The PDK used here is IHP SG13G2 with a modified .lib file: the timing, capacitance and power values were changed, while the .lef, .gds and wire RC files are unchanged. All results below are for the modified .lib, and differ from what the original PDK gives.

[config.mk]
export PLATFORM = ihp-sg13g2
export DESIGN_NAME = lower_layer_sort
export DESIGN_NICKNAME = d
export VERILOG_FILES = /design/src/rtl/lower_layer_sort.sv
export SDC_FILE = /design/constraint.sdc
export NUM_CORES = 1
export LEC_CHECK = 0
export ABC_AREA = 1
export BUFFER_PORTS_ARGS = -buffer_cell sg13g2_buf_4
export CORE_AREA = 20 20 238 241
export CTS_CLUSTER_DIAMETER = 40
export CTS_CLUSTER_SIZE = 4
export DETAILED_ROUTE_END_ITERATION = 16
export DIE_AREA = 0 0 258 261
export LIB_FILES = /design/modified/sg13g2_stdcell_typ_1p20V_25C.lib
export MAX_ROUTING_LAYER = Metal4
export PLACE_DENSITY = 0.67
export SYNTH_ARGS = -nofsm -noshare
export SYNTH_HDL_FRONTEND = slang
export SYNTH_SLANG_ARGS = --single-unit
[constraint.sdc]
create_clock -name clk -period 2.71 [get_ports clk]
set_clock_uncertainty 0.2 [all_clocks]
set_input_delay 0 -clock clk [delete_from_list [all_inputs] [get_ports clk]]
set_output_delay 0 -clock clk [all_outputs]
set_load 0.03 [all_outputs]
[src/rtl/lower_layer_sort.sv]
// lower_layer_sort
//
// Collects two short sorted runs from a single element stream and presents
// their heads to a downstream merge stage.
//
// The first L_SIZE accepted elements form the left run and the next R_SIZE
// form the right run. Each element is insertion-sorted in one cycle with a
// parallel compare-and-shift. Once both runs are full the block enters DRAIN
// and raises done_lower. The merge stage then pops heads with
// shift_en_L / shift_en_R and releases the runs with done_upper.
//
// Ports
//   clk, rst             rising-edge clock, synchronous active-high reset
//   in_valid, in_data    upstream element stream
//   in_ready             element accepted this cycle (fill states only)
//   done_lower           registered level: both runs full and sorted
//   shift_en_L/_R        pop the head of the left / right run (DRAIN only)
//   done_upper           merge finished: clear runs, go back to filling
//   head_L/_R            smallest remaining element of each run (0 if empty)
//   empty_L/_R           run has no remaining elements
//   cmp                  1 = left head goes next, 0 = right head goes next
module lower_layer_sort #(
    parameter int L_SIZE = 4,
    parameter int R_SIZE = 4,
    parameter int DATA_W = 16
) (
    input  logic              clk,
    input  logic              rst,
    input  logic              in_valid,
    input  logic [DATA_W-1:0] in_data,
    output logic              in_ready,
    output logic              done_lower,
    input  logic              shift_en_L,
    input  logic              shift_en_R,
    input  logic              done_upper,
    output logic [DATA_W-1:0] head_L,
    output logic [DATA_W-1:0] head_R,
    output logic              empty_L,
    output logic              empty_R,
    output logic              cmp
);

    localparam int LCW = $clog2(L_SIZE + 1);
    localparam int RCW = $clog2(R_SIZE + 1);

    typedef enum logic [1:0] {
        FILL_L,
        FILL_R,
        DRAIN
    } state_t;

    state_t            state_reg;
    logic              done_lower_reg;
    logic [LCW-1:0]    cnt_l_reg;
    logic [RCW-1:0]    cnt_r_reg;
    logic [DATA_W-1:0] run_l_reg [L_SIZE];
    logic [DATA_W-1:0] run_r_reg [R_SIZE];

    // Candidate next contents of each run: after an insert of in_data, and
    // after a pop of the head.
    logic [DATA_W-1:0] ins_l_next [L_SIZE];
    logic [DATA_W-1:0] ins_r_next [R_SIZE];
    logic [DATA_W-1:0] pop_l_next [L_SIZE];
    logic [DATA_W-1:0] pop_r_next [R_SIZE];

    // slot_x[i] marks positions at or beyond the insertion point that must
    // change: occupied entries strictly greater than in_data, plus the first
    // free entry. Using '>' (not '>=') keeps equal values ahead of the new
    // element, so insertion is stable. Because the run is sorted, slot_x is
    // a contiguous band; its first bit takes in_data, the rest take their
    // left neighbour.
    logic [L_SIZE-1:0] slot_l;
    logic [R_SIZE-1:0] slot_r;

    logic accept;
    logic pop_l_en;
    logic pop_r_en;

    generate
        for (genvar gi = 0; gi < L_SIZE; gi++) begin : g_left
            assign slot_l[gi] = (LCW'(gi) < cnt_l_reg) ? (run_l_reg[gi] > in_data)
                                                       : (LCW'(gi) == cnt_l_reg);
            if (gi == 0) begin : g_first
                assign ins_l_next[gi] = slot_l[gi] ? in_data : run_l_reg[gi];
            end else begin : g_rest
                assign ins_l_next[gi] = !slot_l[gi]    ? run_l_reg[gi]
                                      : slot_l[gi-1]   ? run_l_reg[gi-1]
                                      :                  in_data;
            end
            if (gi == L_SIZE - 1) begin : g_tail
                assign pop_l_next[gi] = '0;
            end else begin : g_body
                assign pop_l_next[gi] = run_l_reg[gi+1];
            end
        end

        for (genvar gi = 0; gi < R_SIZE; gi++) begin : g_right
            assign slot_r[gi] = (RCW'(gi) < cnt_r_reg) ? (run_r_reg[gi] > in_data)
                                                       : (RCW'(gi) == cnt_r_reg);
            if (gi == 0) begin : g_first
                assign ins_r_next[gi] = slot_r[gi] ? in_data : run_r_reg[gi];
            end else begin : g_rest
                assign ins_r_next[gi] = !slot_r[gi]    ? run_r_reg[gi]
                                      : slot_r[gi-1]   ? run_r_reg[gi-1]
                                      :                  in_data;
            end
            if (gi == R_SIZE - 1) begin : g_tail
                assign pop_r_next[gi] = '0;
            end else begin : g_body
                assign pop_r_next[gi] = run_r_reg[gi+1];
            end
        end
    endgenerate

    // in_ready is forced low during reset so an upstream source never sees
    // a handshake that the block is going to discard.
    assign in_ready = !rst && (state_reg != DRAIN);
    assign accept   = in_valid && in_ready;

    // done_upper wins over pops in the same cycle.
    assign pop_l_en = shift_en_L && !done_upper && (cnt_l_reg != '0);
    assign pop_r_en = shift_en_R && !done_upper && (cnt_r_reg != '0);

    always_ff @(posedge clk) begin
        if (rst) begin
            state_reg      <= FILL_L;
            done_lower_reg <= 1'b0;
            cnt_l_reg      <= '0;
            cnt_r_reg      <= '0;
            for (int i = 0; i < L_SIZE; i++) run_l_reg[i] <= '0;
            for (int i = 0; i < R_SIZE; i++) run_r_reg[i] <= '0;
        end else begin
            case (state_reg)
                FILL_L: begin
                    if (accept) begin
                        run_l_reg <= ins_l_next;
                        cnt_l_reg <= cnt_l_reg + LCW'(1);
                        if (cnt_l_reg == LCW'(L_SIZE - 1)) begin
                            state_reg <= FILL_R;
                        end
                    end
                end
                FILL_R: begin
                    // Left run is frozen here; only the right run grows.
                    if (accept) begin
                        run_r_reg <= ins_r_next;
                        cnt_r_reg <= cnt_r_reg + RCW'(1);
                        if (cnt_r_reg == RCW'(R_SIZE - 1)) begin
                            state_reg      <= DRAIN;
                            done_lower_reg <= 1'b1;
                        end
                    end
                end
                DRAIN: begin
                    if (done_upper) begin
                        state_reg      <= FILL_L;
                        done_lower_reg <= 1'b0;
                        cnt_l_reg      <= '0;
                        cnt_r_reg      <= '0;
                        for (int i = 0; i < L_SIZE; i++) run_l_reg[i] <= '0;
                        for (int i = 0; i < R_SIZE; i++) run_r_reg[i] <= '0;
                    end else begin
                        if (pop_l_en) begin
                            run_l_reg <= pop_l_next;
                            cnt_l_reg <= cnt_l_reg - LCW'(1);
                        end
                        if (pop_r_en) begin
                            run_r_reg <= pop_r_next;
                            cnt_r_reg <= cnt_r_reg - RCW'(1);
                        end
                    end
                end
                default: begin
                    state_reg      <= FILL_L;
                    done_lower_reg <= 1'b0;
                end
            endcase
        end
    end

    // Head/empty/cmp depend on registered state only, so the merge stage can
    // decide its next pop without a combinational loop through shift_en_*.
    assign done_lower = done_lower_reg;
    assign empty_L    = (cnt_l_reg == '0);
    assign empty_R    = (cnt_r_reg == '0);
    assign head_L     = empty_L ? '0 : run_l_reg[0];
    assign head_R     = empty_R ? '0 : run_r_reg[0];

    always_comb begin
        cmp = 1'b0;
        if (!empty_L && !empty_R) begin
            cmp = (head_L <= head_R);
        end else if (!empty_L) begin
            cmp = 1'b1;
        end
    end

endmodule
[ihp-sg13g2_excerpts/config.mk]
# Excerpt of ihp-sg13g2/config.mk
# The design's config.mk overrides what is set with ?=.
export DONT_USE_CELLS += \
sg13g2_lgcp_1 \
sg13g2_sighold \
sg13g2_slgcp_1 \
sg13g2_dfrbp_2
export IO_PLACER_V ?= Metal2
export IO_PLACER_H ?= Metal3
export MIN_ROUTING_LAYER    ?= Metal2
export MAX_ROUTING_LAYER    ?= Metal5
[ihp-sg13g2_excerpts/tech.lef]
# Excerpt of ihp-sg13g2/lef/sg13g2_tech.lef
LAYER Metal2
  TYPE ROUTING ;
  DIRECTION VERTICAL ;
  PITCH 0.48 ;
  WIDTH 0.20 ;
END Metal2
LAYER Metal3
  TYPE ROUTING ;
  DIRECTION HORIZONTAL ;
  PITCH 0.42 ;
  WIDTH 0.20 ;
END Metal3
LAYER Metal4
  TYPE ROUTING ;
  DIRECTION VERTICAL ;
  PITCH 0.48 ;
  WIDTH 0.20 ;
END Metal4
LAYER Metal5
  TYPE ROUTING ;
  DIRECTION HORIZONTAL ;
  PITCH 0.42 ;
  WIDTH 0.20 ;
END Metal5
# Excerpt of ihp-sg13g2/lef/sg13g2_stdcell.lef
SITE CoreSite
  CLASS CORE ;
  SIZE 0.48 BY 3.78 ;
END CoreSite
[ihp-sg13g2_excerpts/setRC.tcl]
# Excerpt of ihp-sg13g2/setRC.tcl
# kohm/um and pF/um, for estimates until the routed wires are extracted.
set_layer_rc -layer Metal2 -resistance 2.53519E-03 -capacitance 1.69121E-04
set_layer_rc -layer Metal3 -resistance 1.54329E-03 -capacitance 1.82832E-04
set_layer_rc -layer Metal4 -resistance 6.31424E-04 -capacitance 1.66454E-04
set_layer_rc -layer Metal5 -resistance 6.84051E-04 -capacitance 8.57431E-05
set_wire_rc -signal -resistance 2.07259E-03 -capacitance 1.73072E-04
set_wire_rc -clock -resistance 2.48603E-03 -capacitance 1.44812E-04
[ihp-sg13g2_excerpts/modified/cells.lib]
/* modified .lib (not the original values) */
/* An excerpt, not the whole library; the values are the modified ones that the flow read. Cells:
   for some kinds of gate, the type with the most total area after synthesis of run 1. Some cells of
   the worst setup path after synthesis of run 1 are included. Delay tables are given for some arcs
   of that path, cut to the rows and columns near its slews and loads. Of an arc's conditions, only
   those that set its delay on the path are kept. The other tables are samples, cut to their first
   index points. Other cells, attributes and tables are omitted. */
/* /design/modified/sg13g2_stdcell_typ_1p20V_25C.lib (modified) */
library (sg13g2_stdcell_typ_1p20V_25C) {
  delay_model : table_lookup;
  capacitive_load_unit (1,pf);
  leakage_power_unit : "1pW";
  time_unit : "1ns";
  voltage_unit : "1V";
  input_threshold_pct_fall : 50;
  input_threshold_pct_rise : 50;
  nom_voltage : 1.2;
  output_threshold_pct_fall : 50;
  output_threshold_pct_rise : 50;
  slew_lower_threshold_pct_fall : 20;
  slew_lower_threshold_pct_rise : 20;
  slew_upper_threshold_pct_fall : 80;
  slew_upper_threshold_pct_rise : 80;
  power_lut_template (POWER_7x7ds1) {
    variable_1 : input_transition_time;
    variable_2 : total_output_net_capacitance;
  }
  lu_table_template (TIMING_DELAY_7x7ds1) {
    variable_1 : input_net_transition;
    variable_2 : total_output_net_capacitance;
  }
  power_lut_template (passive_POWER_7x1ds1) {
    variable_1 : input_transition_time;
  }
  cell (sg13g2_a21oi_1) {
    area : 9.072;
    cell_leakage_power : 58.3833;
    pin (Y) {
      direction : "output";
      function : "!((A1*A2)+B1)";
      timing () {
        related_pin : "A1";
        timing_sense : negative_unate;
        timing_type : combinational;
        cell_rise (TIMING_DELAY_7x7ds1) {
          index_1 ("0.0186, 0.0966, 0.174");
          index_2 ("0.001, 0.0234");
          values ( \
            "0.0267388, 0.101861", \
            "0.0414092, 0.120362", \
            "0.0494399, 0.135918" \
          );
        }
      }
      internal_power () {
        related_pin : "B1";
        rise_power (POWER_7x7ds1) {
          index_1 ("0.0186, 0.0966");
          index_2 ("0.001, 0.0234, 0.039");
          values ( \
            "0.00154335, 0.00185128, 0.00182287", \
            "0.00150244, 0.00168001, 0.00171306" \
          );
        }
      }
    }
    pin (A1) {
      direction : "input";
      capacitance : 0.00316462;
    }
    pin (A2) {
      direction : "input";
      capacitance : 0.00320196;
    }
    pin (B1) {
      direction : "input";
      capacitance : 0.0030222;
    }
  }
  cell (sg13g2_and3_1) {
    area : 12.7008;
    cell_leakage_power : 82.1307;
    pin (X) {
      direction : "output";
      function : "(A*B*C)";
      timing () {
        related_pin : "A";
        timing_sense : positive_unate;
        timing_type : combinational;
        cell_rise (TIMING_DELAY_7x7ds1) {
          index_1 ("0.0186, 0.0966, 0.174");
          index_2 ("0.001, 0.0234");
          values ( \
            "0.0647283, 0.119166", \
            "0.087624, 0.142429", \
            "0.104291, 0.160201" \
          );
        }
      }
    }
    pin (A) {
      direction : "input";
      capacitance : 0.00284001;
    }
    pin (B) {
      direction : "input";
      capacitance : 0.00281614;
    }
    pin (C) {
      direction : "input";
      capacitance : 0.00282518;
    }
  }
  cell (sg13g2_buf_4) {
    area : 14.5152;
    pin (X) {
      direction : "output";
      function : "A";
      timing () {
        related_pin : "A";
        timing_sense : positive_unate;
        timing_type : combinational;
        cell_fall (TIMING_DELAY_7x7ds1) {
          index_1 ("0.0186, 0.0966");
          index_2 ("0.001, 0.0936, 0.156");
          values ( \
            "0.0324712, 0.0658559, 0.0842707", \
            "0.0519195, 0.0858286, 0.104325" \
          );
        }
      }
    }
    pin (A) {
      direction : "input";
      capacitance : 0.0029247;
    }
  }
  cell (sg13g2_buf_8) {
    area : 23.5872;
    cell_leakage_power : 658.056;
    pin (X) {
      direction : "output";
      function : "A";
    }
    pin (A) {
      direction : "input";
      capacitance : 0.00676697;
    }
  }
  cell (sg13g2_dfrbpq_1) {
    area : 48.9888;
    cell_leakage_power : 326.73;
    pin (Q) {
      direction : "output";
      function : "IQ";
      timing () {
        related_pin : "CLK";
        timing_sense : non_unate;
        timing_type : rising_edge;
        cell_fall (TIMING_DELAY_7x7ds1) {
          index_1 ("0.0186, 0.0966");
          index_2 ("0.001, 0.0234");
          values ( \
            "0.138857, 0.188206", \
            "0.172705, 0.222168" \
          );
        }
      }
    }
    pin (CLK) {
      direction : "input";
      capacitance : 0.00324053;
      internal_power () {
        rise_power (passive_POWER_7x1ds1) {
          index_1 ("0.0186, 0.0966");
          values ( \
            "0.0086165, 0.00831519" \
          );
        }
      }
    }
    pin (D) {
      direction : "input";
      capacitance : 0.00166096;
    }
    pin (RESET_B) {
      direction : "input";
      capacitance : 0.00595139;
    }
    ff (IQ,IQN) {
      clear : "RESET_B'";
      clocked_on : "CLK";
      next_state : "D";
    }
  }
  cell (sg13g2_inv_1) {
    area : 5.4432;
    cell_leakage_power : 55.4428;
    pin (Y) {
      direction : "output";
      function : "!(A)";
      timing () {
        related_pin : "A";
        timing_sense : negative_unate;
        timing_type : combinational;
        cell_rise (TIMING_DELAY_7x7ds1) {
          index_1 ("0.0186, 0.0966, 0.174");
          index_2 ("0.001, 0.0234");
          values ( \
            "0.0148066, 0.0611258", \
            "0.02868, 0.0917129", \
            "0.0356107, 0.115942" \
          );
        }
      }
    }
    pin (A) {
      direction : "input";
      capacitance : 0.00272408;
    }
  }
  cell (sg13g2_nand2_1) {
    area : 7.2576;
    cell_leakage_power : 48.7474;
    pin (Y) {
      direction : "output";
      function : "!(A*B)";
      internal_power () {
        related_pin : "B";
        rise_power (POWER_7x7ds1) {
          index_1 ("0.0186, 0.0966");
          index_2 ("0.001, 0.0234");
          values ( \
            "0.00220587, 0.00237271", \
            "0.00203336, 0.00221878" \
          );
        }
      }
    }
    pin (A) {
      direction : "input";
      capacitance : 0.00279935;
    }
    pin (B) {
      direction : "input";
      capacitance : 0.00288878;
    }
  }
  cell (sg13g2_nand2_2) {
    area : 10.8864;
    pin (Y) {
      direction : "output";
      function : "!(A*B)";
      timing () {
        related_pin : "B";
        timing_sense : negative_unate;
        timing_type : combinational;
        cell_rise (TIMING_DELAY_7x7ds1) {
          index_1 ("0.0186, 0.0966");
          index_2 ("0.001, 0.0468, 0.078");
          values ( \
            "0.0167366, 0.0614208, 0.0909731", \
            "0.0331654, 0.0907827, 0.121237" \
          );
        }
      }
    }
    pin (A) {
      direction : "input";
      capacitance : 0.00542387;
    }
    pin (B) {
      direction : "input";
      capacitance : 0.00554174;
    }
  }
  cell (sg13g2_nor2_1) {
    area : 7.2576;
    cell_leakage_power : 82.0943;
    pin (Y) {
      direction : "output";
      function : "!(A+B)";
    }
    pin (A) {
      direction : "input";
      capacitance : 0.00361841;
    }
    pin (B) {
      direction : "input";
      capacitance : 0.00347368;
    }
  }
  cell (sg13g2_nor2_2) {
    area : 10.8864;
    pin (Y) {
      direction : "output";
      function : "!(A+B)";
      timing () {
        related_pin : "A";
        timing_sense : negative_unate;
        timing_type : combinational;
        cell_rise (TIMING_DELAY_7x7ds1) {
          index_1 ("0.0186, 0.0966");
          index_2 ("0.001, 0.0234");
          values ( \
            "0.0232428, 0.0626598", \
            "0.0370096, 0.0807698" \
          );
        }
      }
    }
    pin (A) {
      direction : "input";
      capacitance : 0.00690595;
    }
    pin (B) {
      direction : "input";
      capacitance : 0.00666914;
    }
  }
  cell (sg13g2_o21ai_1) {
    area : 9.072;
    cell_leakage_power : 56.988;
    pin (Y) {
      direction : "output";
      function : "!((A1+A2)*B1)";
      timing () {
        related_pin : "A1";
        timing_sense : negative_unate;
        timing_type : combinational;
        cell_rise (TIMING_DELAY_7x7ds1) {
          index_1 ("0.0186, 0.0966");
          index_2 ("0.001, 0.0234");
          values ( \
            "0.0461206, 0.154303", \
            "0.0657903, 0.176662" \
          );
        }
      }
    }
    pin (A1) {
      direction : "input";
      capacitance : 0.00266352;
    }
    pin (A2) {
      direction : "input";
      capacitance : 0.00263907;
    }
    pin (B1) {
      direction : "input";
      capacitance : 0.00253561;
    }
  }
  cell (sg13g2_tiehi) {
    area : 7.2576;
    cell_leakage_power : 39.4849;
    pin (L_HI) {
      direction : "output";
      function : "1";
    }
  }
  cell (sg13g2_xor2_1) {
    area : 14.5152;
    cell_leakage_power : 92.4085;
    pin (X) {
      direction : "output";
      function : "(A^B)";
      timing () {
        related_pin : "A";
        timing_sense : positive_unate;
        timing_type : combinational;
        when : "!B";
        cell_fall (TIMING_DELAY_7x7ds1) {
          index_1 ("0.0186, 0.0966");
          index_2 ("0.001, 0.0234");
          values ( \
            "0.0525941, 0.089514", \
            "0.0699492, 0.107477" \
          );
        }
      }
    }
    pin (A) {
      direction : "input";
      capacitance : 0.00689432;
    }
    pin (B) {
      direction : "input";
      capacitance : 0.00616273;
    }
  }
}
The following results are with the modified .lib, not the original.
# Word level (Yosys, flattened, before mapping)

Cells that the tools add are included.

Reductions and logical operators: 30
Bitwise logic cells: 1
Add/sub/neg operators: 4
Equal/unequal tests: 26
Multiplexer cells: 52
$lt $le $gt $ge: 17

Operators by type and width:

| cell                | count |
|---|---|
| $mux 64             | 6 |
| $mux 16             | 16 |
| $pmux 64 s2         | 2 |
| $gt 16x16->1        | 8 |
| $reduce_and 4->1    | 9 |
| $ne 2x2->1 const B  | 14 |
| $mux 3              | 6 |
| $le 16x16->1        | 1 |
| $mux 1              | 13 |
| $eq 2x3->1 const A  | 4 |
| $lt 1x3->1 const A  | 4 |
| $lt 2x3->1 const A  | 4 |
| $pmux 3 s2          | 2 |
| $mux 2              | 5 |
| $logic_and 1x1->1   | 7 |
| $add 3x1->3 const B | 2 |
| $eq 1x3->1 const A  | 2 |
| $eq 3x2->1 const B  | 2 |
| $logic_not 3->1     | 2 |
| $ne 3x3->1 const B  | 2 |
| $pmux 2 s3          | 1 |
| $reduce_and 3->1    | 2 |
| $reduce_bool 3->1   | 2 |
| $sub 3x1->3 const B | 2 |
| other kinds (8)     | 12 |

Output and inout port bits: 37
Word-level logic and storage cells: 142
Input bits: 22
Flip-flop bits (word level): 137

# Depth between registers and ports, before layout

Gate-level depths: netlist of run 1.

Depth in word-level cells: 6
Depth in mapped cells: 23
Depth with buffers taken out: 18

# Worst setup path after synthesis of run 1

Ideal clock, no wire load.

Kind: flip-flop to flip-flop
Start point: register run_l_reg (netlist bit pop_l_next[42])
End point: register run_l_reg (netlist bit pop_l_next[34])
Setup time: 0.103 ns
Path slack: 1.585 ns
Clock period less this slack: 1.125 ns
Buffers on the path: 5
Arrival: 0.822 ns
Data required time: 2.407 ns
Cell stages (with the launch flop): 22
Cell sequence: dfrbpq_1 > buf_4 > xor2_1 > nor2_1 > nand2_2 > nor3_2 > nand2_2 > nand2_2 > nand2_1 > nand2_2 > nand2_2 > nand2_2 > nand2_2 > buf_8 > nand2_2 > buf_8 > nand2_2 > buf_8 > buf_8 > nand2_2 > nand2_2 > nor2_2

Longest elaborated chain between the ends: 4

Ends and longest elaborated chain:

| element                           | RTL line | RTL |
|---|---|---|
| start, declared                   | 56       | `logic [DATA_W-1:0] run_l_reg [L_SIZE];` |
| start signal, assigned            | 136      | `run_l_reg <= ins_l_next;` |
| start signal, assigned            | 164      | `run_l_reg <= pop_l_next;` |
| $gt 16x16->1                      | 81       | `assign slot_l[gi] = (LCW'(gi) < cnt_l_reg) ? (run_l_reg[gi] > in_data)` |
| $mux 1                            | 81       |  |
| $ne 2x2->1 (no source line)       | --       |  |
| $reduce_and 4->1 (no source line) | --       |  |

No other way between the ends.
A chain may end at the register's enable or synchronous reset.

# Worst setup path after layout of run 1

Start point: register state_reg[1]
End point: register run_r_reg (netlist bit pop_r_next[52])

Longest elaborated chain between the ends: 5
Elaborated cells between the ends (all ways): 11
Those cells by class: 6 x eq/ne; 1 x mux; 4 x reduce/logical

Ends and longest elaborated chain:

| element                           | RTL line | RTL |
|---|---|---|
| start, declared                   | 52       | `state_t state_reg;` |
| start signal, assigned            | 126      | `state_reg <= FILL_L;` |
| start signal, assigned            | 139      | `state_reg <= FILL_R;` |
| start signal, assigned            | 149      | `state_reg <= DRAIN;` |
| $ne 2x2->1                        | 117      | `assign in_ready = !rst && (state_reg != DRAIN);` |
| $logic_and 1x1->1                 | 117      |  |
| $logic_and 1x1->1                 | 118      | `assign accept = in_valid && in_ready;` |
| $ne 2x2->1 (no source line)       | --       |  |
| $reduce_and 4->1 (no source line) | --       |  |
| end signal, assigned              | 146      | `run_r_reg <= ins_r_next;` |
| end signal, assigned              | 168      | `run_r_reg <= pop_r_next;` |
| end, declared                     | 57       | `logic [DATA_W-1:0] run_r_reg [R_SIZE];` |

Several ways; a longest one is shown, not always the timed one.

# The excerpt's cells in the synthesized netlist of run 1

Cells by type:

| library cell     | count | area (µm²) |
|---|---|---|
| dfrbpq_1         | 137   | 6711.5 |
| nand2_1          | 428   | 3106.3 |
| a21oi_1          | 208   | 1887.0 |
| nor2_1           | 222   | 1611.2 |
| o21ai_1          | 163   | 1478.7 |
| buf_8            | 56    | 1320.9 |
| inv_1            | 138   | 751.2 |
| nor2_2           | 65    | 707.6 |
| nand2_2          | 56    | 609.6 |
| buf_4            | 29    | 420.9 |
| xor2_1           | 8     | 116.1 |
| and3_1           | 2     | 25.4 |
| tiehi            | 1     | 7.3 |
| other types (26) | 441   | 4584.9 |
| total            | 1954  | 23338.5 |

# Slew, load and delay along the worst setup path after synthesis of run 1

Ideal clock, no wire load.

Kind: flip-flop to flip-flop
Launch clock arrival: 0.0000 ns

Arcs:

| library cell | arc      | edge in and out | slew at the input (ns) | load (pF) | arc delay (ns) |
|---|---|---|---|---|---|
| dfrbpq_1     | CLK to Q | rise to fall    | 0.0000                 | 0.0028    | 0.1348 |
| buf_4        | A to X   | fall to fall    | 0.0177                 | 0.0150    | 0.0373 |
| xor2_1       | A to X   | fall to fall    | 0.0138                 | 0.0036    | 0.0559 |
| nor2_1       | A to Y   | fall to rise    | 0.0255                 | 0.0086    | 0.0523 |
| nand2_2      | B to Y   | rise to fall    | 0.0526                 | 0.0091    | 0.0426 |
| nor3_2       | C to Y   | fall to rise    | 0.0290                 | 0.0086    | 0.0494 |
| nand2_2      | A to Y   | rise to fall    | 0.0537                 | 0.0053    | 0.0323 |
| nand2_2      | B to Y   | fall to rise    | 0.0238                 | 0.0028    | 0.0196 |
| nand2_1      | A to Y   | rise to fall    | 0.0137                 | 0.0053    | 0.0317 |
| nand2_2      | A to Y   | fall to rise    | 0.0322                 | 0.0055    | 0.0208 |
| nand2_2      | A to Y   | rise to fall    | 0.0181                 | 0.0053    | 0.0252 |
| nand2_2      | A to Y   | fall to rise    | 0.0201                 | 0.0055    | 0.0186 |
| nand2_2      | A to Y   | rise to fall    | 0.0182                 | 0.0066    | 0.0273 |
| buf_8        | A to X   | fall to fall    | 0.0222                 | 0.0344    | 0.0398 |
| nand2_2      | A to Y   | fall to rise    | 0.0148                 | 0.0069    | 0.0190 |
| buf_8        | A to X   | rise to rise    | 0.0222                 | 0.0294    | 0.0357 |
| nand2_2      | A to Y   | rise to fall    | 0.0147                 | 0.0066    | 0.0265 |
| buf_8        | A to X   | fall to fall    | 0.0285                 | 0.0232    | 0.0393 |
| buf_8        | A to X   | fall to fall    | 0.0128                 | 0.0533    | 0.0409 |
| nand2_2      | A to Y   | fall to rise    | 0.0183                 | 0.0055    | 0.0183 |
| nand2_2      | A to Y   | rise to fall    | 0.0196                 | 0.0070    | 0.0280 |
| nor2_2       | A to Y   | fall to rise    | 0.0298                 | 0.0016    | 0.0264 |

Arrival: 0.8218 ns
Data required time: 2.4069 ns
Path slack: 1.5852 ns

The following results are with the modified .lib, not the original.
==> flow_metrics.env, run 1 <==
export IMPL_placementRows=57
export IMPL_hold_class="input port to register"
export IMPL_outcome="finished with violations"
export IMPL_crit_top_cell="dlygate4sd3_1"
export IMPL_hold_viol_final=0
export IMPL_antenna_left=0
export IMPL_layout_setup_ws_ps=856
export IMPL_worstReg2RegEnd="pop_r_next[52]"
export IMPL_die_h_um=261
export IMPL_rr_worst_depth=15
export IMPL_clk_pin_slew_ps=20
export IMPL_violations="max-fanout violations"
export IMPL_finalWeightedCongestion=0.614
export IMPL_netlist_instances=1954
export IMPL_crit_arrival_ps=1720
export IMPL_htree_num_levels=5
export IMPL_rsz0062_at_grt="no"
export IMPL_gr_total_overflow=0
export IMPL_worstSetupEndpointType="register"
export IMPL_drtIter0Drc=769
export IMPL_max_vdd_ir_drop_mv=10.9
export IMPL_critical_path_buf_inv_count=7
export IMPL_p_seq_frac=0.385
export IMPL_cp_max_fo=8
export IMPL_synth_warnings=1
export IMPL_p_clk_frac=0.413
export IMPL_cp_required_ps=2570
export IMPL_critical_path_startpoint="state_reg[1]"
export IMPL_wl_metal2_um=25200
export IMPL_ys_ff_latch=137
export IMPL_crit_type="register to register"
export IMPL_synth_area_sq_um=23300
export IMPL_die_w_um=258
export IMPL_diodes=0
export IMPL_taps=0
export IMPL_fillers=2808
export IMPL_internal_power_mw=4.42
export IMPL_antenna_found_initial=0
export IMPL_io_buffers=58
export IMPL_finalWirelength_um=58300
export IMPL_grtUsageTotal=0.155
export IMPL_syn2layout_area_growth_pct=10.2
export IMPL_slowest_stage="dlygate4sd3_1"
export IMPL_tightest_slew_ps=253
export IMPL_start_util=0.498
export IMPL_cp_endpoint="pop_r_next[52]"
export IMPL_wl_metal3_um=29600
export IMPL_most_common_layout_cells="nand2_1, nor2_1, a21oi_1"
export IMPL_combPwrFrac=0.202
export IMPL_numCtsBuffers=49
export IMPL_drc=0
export IMPL_dp_hpwl_um=46800
export IMPL_cts_tree="done"
export IMPL_drv_fanout=1
export IMPL_finalCriticalPeriod_ps=1850
export IMPL_netSwitchingPower_mw=1.70
export IMPL_swShare=0.277
export IMPL_ys_seq_area_frac=0.288
export IMPL_via_per_inst=6.01
export IMPL_r2r_start="state_reg[1]"
export IMPL_slew_headroom=0.899
export IMPL_drive_gt1_frac=0.148
export IMPL_power_density_nw_per_um2=238
export IMPL_clock_latency_ps=160
export IMPL_slowest_delay_ps=260
export IMPL_nNetsFinal=2207
export IMPL_fmax_mhz=539
export IMPL_crit_path_start_kind="register"
export IMPL_layout_commonest_cell="nand2_1"
export IMPL_cts_sinks=137
export IMPL_yosysUniqueCellTypes=39
export IMPL_core_sq_um=46800
export IMPL_power_mw=6.12
export IMPL_avgSynthCellArea_sq_um=11.9
export IMPL_die_area_sq_um=67300
export IMPL_crit_family="buffers and inverters"
export IMPL_min_period_over_period=0.684
export IMPL_cts_root_buf="buf_8"
export IMPL_rrSetupSlack_ps=860
export IMPL_synth_flop_cell="dfrbpq_1"
export IMPL_cp_depth=15
export IMPL_grt_max_degree=17
export IMPL_maxCapViolations=0
export IMPL_drt_pass1_iterations=5
export IMPL_setup_viol=0
export IMPL_cts_resized=0
export IMPL_path_cells="inv_4 > nor2_1 > inv_8 > nor2_2 > inv_2 > buf_1 > a21o_1 > nand2_2 > dlygate4sd3_1 > a21oi_2 > o21ai_1 > a21oi_1 > dlygate4sd3_1 > nor2_1 > dlygate4sd3_1"
export IMPL_routed_top_layer="Metal4"
export IMPL_cts_max_path_buffers=3
export IMPL_num_io_pins=59
export IMPL_vias=13182
export IMPL_metal4_length_um=3510
export IMPL_pre_cts_slack_ps=1190
export IMPL_drv_slew=0
export IMPL_tns_ps=0
export IMPL_first_global_vias=12894
export IMPL_leakagePower_nw=1000
export IMPL_grt_pass1_wl_um=87700
export IMPL_wl_per_cell_um=26.6
-- cells in the mapped netlist (all sizes together) (2+ instances only) --
library cell	n	share of area
nand3	61	0.024
nand2b	29	0.012
nand2	484	0.16
nand4	13	0.0061
nor2b	35	0.014
nand3b	8	0.0044
a21o	4	0.0023
inv	179	0.053
and3	2	0.0011
nor3	25	0.012
dfrbpq	137	0.29
xor2	8	0.0050
nor4	7	0.0051
buf	215	0.13
o21ai	163	0.063
a21oi	241	0.10
nor2	287	0.099
a22oi	51	0.024
-- stage by stage --
stage	util	hold WS, ps	cell area (sq um)	cells
final	0.549	26.2	25700	2192
after global routing	0.549	14.2	25700	2192
after CTS	0.549	5.96	25700	2192
after detailed placement	0.499	-85.7	23400	2092
after global placement	0.499	-85.8	23400	2092
after floorplan	-	-105	24300	2090
-- final cells by class --
| cell class | count | area (sq um) | area share |
|---|---|---|---|
| tie | 137 | 994 | 0.0387 |
| clock buffer | 58 | 1630 | 0.0636 |
| timing repair buffer | 259 | 2680 | 0.104 |
| multi-input combinational | 1422 | 12500 | 0.485 |
| sequential | 137 | 6710 | 0.261 |
| inverter | 179 | 1240 | 0.0480 |
-- power groups by stage --
stage / clock (mW) / combinational [mW] / sequential, mW
floorplan: 0 / 1.03 / 2.31
global route: 2.64 / 1.35 / 2.37
detailed placement: 0 / 1.16 / 2.36
CTS: 2.54 / 1.21 / 2.35
finish: 2.53 / 1.23 / 2.36
global placement: 0 / 1.15 / 2.36
-- kinds of logic after synthesis --
| logic type | count (synthesis) | synth area share |
|---|---|---|
| AND/OR/NAND/NOR | 953 | 0.337 |
| AO/OA/AOI/OAI | 460 | 0.191 |
| buffers and inverters | 394 | 0.178 |
| flip-flops | 137 | 0.288 |
| XOR/XNOR | 9 | 0.00560 |
| other | 1 | 0.000311 |
-- worst min-delay path by stage --
stage / start / end / slack (ps) / cells past startpoint
6_report: in_data[3] / pop_l_next[19] / 30 / 6
5_1_grt: in_data[3] / pop_l_next[35] / 10 / 6
4_1_cts: in_data[8] / pop_r_next[56] / 6 / 6
3_5_place_dp: rst / pop_l_next[49] / -90 / 2
3_3_place_gp: rst / pop_l_next[51] / -90 / 2
2_1_floorplan: rst / in_ready / -100 / 2
-- what timing repair did --
item	CTS	global route
endpoints found under the hold margin	132	0
setup endpoints to repair	0	0
setup buffers	0	0
hold buffers	42	0
-- per-layer routing --
| metal | vias to the layer above | global-route usage |
|---|---|---|
| Metal5 | - | - |
| Metal4 | 0 | 0.00629 |
| Metal3 | 500 | 0.208 |
| Metal2 | 6046 | 0.239 |
| Metal1 | 6636 | - |
-- worst reg2reg max path, stage delays in order, from the launching register on --
cell and delay, ps:
dfrbpq_1 200, inv_4 30, nor2_1 190, inv_8 60, nor2_2 110, inv_2 40, buf_1 70, a21o_1 70
nand2_2 20, dlygate4sd3_1 260, a21oi_2 40, o21ai_1 30, a21oi_1 20, dlygate4sd3_1 200, nor2_1 30, dlygate4sd3_1 180
Power figures use the tool's default switching activity.
==> inputs of run 2 (changes only) <==
==> constraint.sdc (replaced) <==
create_clock -name clk -period 1.9 [get_ports clk]
set_clock_uncertainty 0.2 [all_clocks]
set_input_delay 0 -clock clk [delete_from_list [all_inputs] [get_ports clk]]
set_output_delay 0 -clock clk [all_outputs]
set_load 0.03 [all_outputs]
The following results are with the modified .lib, not the original.
==> flow_metrics.env, run 2 (synthesis results as in run 1) <==
export IMPL_outcome="finished with violations"
export IMPL_violations="max-fanout violations"
export IMPL_r2r_start="state_reg[1]"
export IMPL_grt_max_degree=17
export IMPL_holdPathStages=6
export IMPL_cp_required_ps=1760
export IMPL_cts_max_path_buffers=3
export IMPL_tns_ps=0
export IMPL_slew_headroom=0.926
export IMPL_grt_pass1_wl_um=88400
export IMPL_drt_pass1_iterations=5
export IMPL_drv_slew=0
export IMPL_finalWeightedCongestion=0.659
export IMPL_die_area_sq_um=67300
export IMPL_hold_viol_final=0
export IMPL_critical_path_buf_inv_count=7
export IMPL_antenna_left=0
export IMPL_p_clk_frac=0.413
export IMPL_fmax_mhz=564
export IMPL_drv_fanout=1
export IMPL_first_global_vias=13118
export IMPL_power_density_nw_per_um2=340
export IMPL_numCtsBuffers=49
export IMPL_hold_class="input port to register"
export IMPL_gr_total_overflow=0
export IMPL_start_util=0.498
export IMPL_cts_setup_buffers=0
export IMPL_tightest_slew_ps=185
export IMPL_slowest_stage="dlygate4sd3_1"
export IMPL_multi_input_area_sq_um=12500
export IMPL_rrSetupSlack_ps=130
export IMPL_worstHoldEndpoint="pop_r_next[59]"
export IMPL_wl_per_cell_um=26.6
export IMPL_vias=13112
export IMPL_most_common_layout_cells="nand2_1, nor2_1, a21oi_1"
export IMPL_fillers=2798
export IMPL_via_per_inst=5.98
export IMPL_core_sq_um=46800
export IMPL_slowest_delay_ps=250
export IMPL_cts_tree="done"
export IMPL_taps=0
export IMPL_die_w_um=258
export IMPL_nNetsFinal=2207
export IMPL_htree_num_levels=5
export IMPL_placementRows=57
export IMPL_min_period_over_period=0.933
export IMPL_rsz0062_at_grt="no"
export IMPL_grtUsageTotal=0.156
export IMPL_seqCellArea_sq_um=6710
export IMPL_crit_path_start_kind="register"
export IMPL_maxCapViolations=0
export IMPL_hp_start="in_data[11]"
export IMPL_syn2layout_area_growth_pct=9.93
export IMPL_worstReg2RegEnd="pop_r_next[52]"
export IMPL_crit_type="register to register"
export IMPL_crit_arrival_ps=1630
export IMPL_clock_latency_ps=160
export IMPL_combPwrFrac=0.203
export IMPL_crit_top_cell="dlygate4sd3_1"
export IMPL_diodes=0
export IMPL_leakagePower_nw=1000
export IMPL_cts_root_buf="buf_8"
export IMPL_swShare=0.277
export IMPL_hold_ws_ps=22.4
export IMPL_drtIter0Drc=862
export IMPL_finalWirelength_um=58200
export IMPL_setup_viol=0
export IMPL_rr_worst_depth=15
export IMPL_finalCriticalPeriod_ps=1770
export IMPL_cts_sinks=137
export IMPL_worstSetupEndpointType="register"
export IMPL_num_io_pins=59
export IMPL_pre_cts_slack_ps=522
export IMPL_layout_setup_ws_ps=126
export IMPL_cp_max_fo=8
export IMPL_io_buffers=58
export IMPL_netSwitchingPower_mw=2.42
export IMPL_internal_power_mw=6.30
export IMPL_max_vdd_ir_drop_mv=8.91
export IMPL_die_h_um=261
export IMPL_clk_pin_slew_ps=20
export IMPL_layout_commonest_cell="nand2_1"
export IMPL_drive_gt1_frac=0.149
export IMPL_path_cells="inv_4 > nor2_1 > inv_8 > nor2_2 > inv_2 > buf_1 > a21o_1 > nand2_2 > dlygate4sd3_1 > a21oi_2 > o21ai_1 > a21oi_1 > dlygate4sd3_1 > nor2_1 > dlygate4sd3_1"
export IMPL_drc=0
export IMPL_antenna_found_initial=0
export IMPL_p_seq_frac=0.385
export IMPL_dp_hpwl_um=46700
export IMPL_crit_family="buffers and inverters"
run 2: changes by cell type in the layout (fill, tap and decap cells not counted), sizes merged:
cell	delta
dlygate4sd3	-7
buf	+7
run 2: power by group through the flow:
stage / combinational, mW / clock [mW] / sequential (mW)
4_1_cts: 1.72 / 3.60 / 3.35
6_report: 1.77 / 3.60 / 3.36
3_3_place_gp: 1.64 / 0 / 3.36
5_1_grt: 1.94 / 3.74 / 3.37
2_1_floorplan: 1.47 / 0 / 3.29
3_5_place_dp: 1.67 / 0 / 3.37
run 2: through the flow:
| step | utilization | instances | cell area (sq um) | power [mW] |
|---|---|---|---|---|
| floorplan | - | 2090 | 24300 | 4.76 |
| global placement | 0.501 | 2099 | 23500 | 5.01 |
| detailed placement | 0.501 | 2099 | 23500 | 5.04 |
| CTS | 0.548 | 2192 | 25700 | 8.68 |
| global route | 0.548 | 2192 | 25700 | 9.05 |
| finish | 0.548 | 2192 | 25700 | 8.72 |
run 2: layer usage:
metal / wire length (um) / global-route usage / vias up
Metal5: 0 / - / -
Metal4: 3280 / 0.00496 / 0
Metal3: 29400 / 0.208 / 476
Metal2: 25500 / 0.244 / 5996
Metal1: - / - / 6640
run 2: cell type report:
type,count,area share
sequential,137,0.262
inverter,179,0.0482
timing repair buffer,259,0.102
tie,137,0.0387
multi-input combinational,1422,0.486
clock buffer,58,0.0637
run 2: how the worst max path moves through the flow:
stage                     cells after the start  slack, ps        endpoint      startpoint
final                                        15        130  pop_r_next[52]    state_reg[1]
after global routing                         15         40  pop_r_next[53]    state_reg[1]
after CTS                                    15        150  pop_r_next[53]    state_reg[1]
after detailed placement                     15        520  pop_l_next[36]  pop_l_next[45]
after global placement                       20        560  pop_l_next[35]      in_data[2]
after floorplan                              21        780  pop_l_next[34]  pop_l_next[42]
run 2: worst register-to-register path, stage by stage (launching register included):
cell and delay, ps:
dfrbpq_1 200, inv_4 30, nor2_1 130, inv_8 50, nor2_2 80, inv_2 30
buf_1 70, a21o_1 70, nand2_2 20, dlygate4sd3_1 250, a21oi_2 50, o21ai_1 40
a21oi_1 30, dlygate4sd3_1 200, nor2_1 30, dlygate4sd3_1 190
run 2: repair_timing:
action | in CTS | in global routing
hold endpoints to repair | 127 | 0
hold buffers | 35 | 0
resized for setup | 0 | 0
==> inputs of run 3 (changes only) <==
--- a/config.mk
+++ b/config.mk
@@ -15,6 +15,7 @@
 export LIB_FILES = /design/modified/sg13g2_stdcell_typ_1p20V_25C.lib
 export MAX_ROUTING_LAYER = Metal4
 export PLACE_DENSITY = 0.67
+export REMOVE_ABC_BUFFERS = 1
 export SYNTH_ARGS = -nofsm -noshare
 export SYNTH_HDL_FRONTEND = slang
 export SYNTH_SLANG_ARGS = --single-unit
The following results are with the modified .lib, not the original.
==> flow_metrics.env, run 3 (synthesis results as in run 1) <==
export IMPL_metal4_length_um=2860
export IMPL_tns_ps=0
export IMPL_wl_metal3_um=24400
export IMPL_drc=0
export IMPL_vias=13030
export IMPL_cts_max_path_buffers=3
export IMPL_drive_gt1_frac=0.150
export IMPL_antenna_found_initial=0
export IMPL_crit_arrival_ps=1670
export IMPL_via_per_inst=5.94
export IMPL_setup_viol=0
export IMPL_leakagePower_nw=1000
export IMPL_placedInstanceArea_sq_um=23400
export IMPL_dp_hpwl_um=42600
export IMPL_finalWeightedCongestion=0.633
export IMPL_num_io_pins=59
export IMPL_crit_type="input port to register"
export IMPL_grt_max_degree=17
export IMPL_maxCapViolations=0
export IMPL_diodes=0
export IMPL_cts_sinks=137
export IMPL_final_area_sq_um=25700
export IMPL_placementRows=57
export IMPL_pre_cts_slack_ps=466
export IMPL_drv_fanout=1
export IMPL_cts_root_buf="buf_8"
export IMPL_hold_class="input port to register"
export IMPL_clock_latency_ps=160
export IMPL_nNetsFinal=2207
export IMPL_first_global_vias=12807
export IMPL_htree_num_levels=5
export IMPL_clk_pin_slew_ps=10
export IMPL_crit_path_start_kind="input port"
export IMPL_drtIter0Drc=834
export IMPL_antenna_left=0
export IMPL_syn2layout_area_growth_pct=10.0
export IMPL_violations="max-fanout violations"
export IMPL_most_common_layout_cells="nand2_1, nor2_1, a21oi_1"
export IMPL_power_mw=8.68
export IMPL_io_buffers=58
export IMPL_gr_total_overflow=0
export IMPL_drt_pass1_iterations=8
export IMPL_drv_slew=0
export IMPL_wl_per_cell_um=24.4
export IMPL_cp_required_ps=1760
export IMPL_die_area_sq_um=67300
export IMPL_outcome="finished with violations"
export IMPL_grt_pass1_wl_um=83900
export IMPL_layout_setup_ws_ps=84.5
export IMPL_min_period_over_period=0.956
export IMPL_rsz0062_at_grt="no"
export IMPL_finalWirelength_um=53500
export IMPL_tightest_slew_ps=226
export IMPL_power_density_nw_per_um2=338
export IMPL_layout_commonest_cell="nand2_1"
export IMPL_finalCriticalPeriod_ps=1820
export IMPL_cp_max_fo=8
export IMPL_hold_viol_final=0
export IMPL_wl_metal2_um=26200
export IMPL_die_w_um=258
export IMPL_numCtsBuffers=49
export IMPL_grtUsageTotal=0.145
export IMPL_postLayoutCoreUtil=0.548
export IMPL_die_h_um=261
export IMPL_max_vdd_ir_drop_mv=11.4
export IMPL_fmax_mhz=551
export IMPL_worstSetupEndpointType="register"
export IMPL_start_util=0.498
export IMPL_core_sq_um=46800
export IMPL_taps=0
export IMPL_cts_tree="done"
export IMPL_slew_headroom=0.910
## run 3: layer usage
| layer | global-route usage | part of all wire | vias up |
|---|---|---|---|
| Metal1 | - | - | 6646 |
| Metal2 | 0.254 | 0.49 | 5885 |
| Metal3 | 0.171 | 0.46 | 499 |
| Metal4 | 0.00203 | 0.053 | 0 |
| Metal5 | - | 0 | - |
## run 3: stage by stage
step / std cells / hold slack [ps]
floorplan: 1875 / -168
global placement: 2097 / -91.3
detailed placement: 2097 / -90.2
CTS: 2192 / 1.21
global route: 2192 / 2.81
finish: 2192 / 13.9
## run 3: final cells by class
class	count	area [sq um]
clock buffer	58	1630
fill	2814	21200
inverter	179	1240
multi-input combinational	1422	12500
sequential	137	6710
tie	137	994
timing repair buffer	259	2640
## run 3: final timing paths
check	startpoint	to	slack, ps	cells past startpoint
worst max-delay path	in_data[4]	pop_r_next[58]	80	23
worst min register to register	pop_r_next[17]	pop_r_next[17]	50	2
worst max register to register	state_reg[1]	pop_l_next[51]	120	17
worst min-delay path	in_data[9]	run_l_reg[57]	10	4
## run 3: timing repair
action	in CTS	in global routing
gates resized for setup	0	4
endpoints found under the setup margin	0	1
setup buffers	0	0
hold buffers	37	0
hold endpoints to repair	133	0
## run 3: worst max-delay path, cell delays in order
cell           delay [ps]
dlygate4sd3_1         180
buf_4                  40
dlygate4sd3_1         220
inv_8                  20
buf_1                  80
buf_1                  90
nand2_1                30
o21ai_1                40
a21oi_1                40
nor2b_2                70
nand2_1                40
nand2_1                30
nand2b_1               40
a21oi_2                40
a21oi_2                90
a21oi_2                70
buf_1                  80
buf_1                 100
buf_1                  80
o21ai_1                50
a21oi_1                40
dlygate4sd3_1         190
nor2_1                 10
## run 3: report_power, final
| group | switching [mW] | internal, mW | total (mW) |
|---|---|---|---|
| sequential | 0.107 | 3.25 | 3.35 |
| combinational | 1.16 | 0.553 | 1.71 |
| clock | 1.10 | 2.50 | 3.61 |
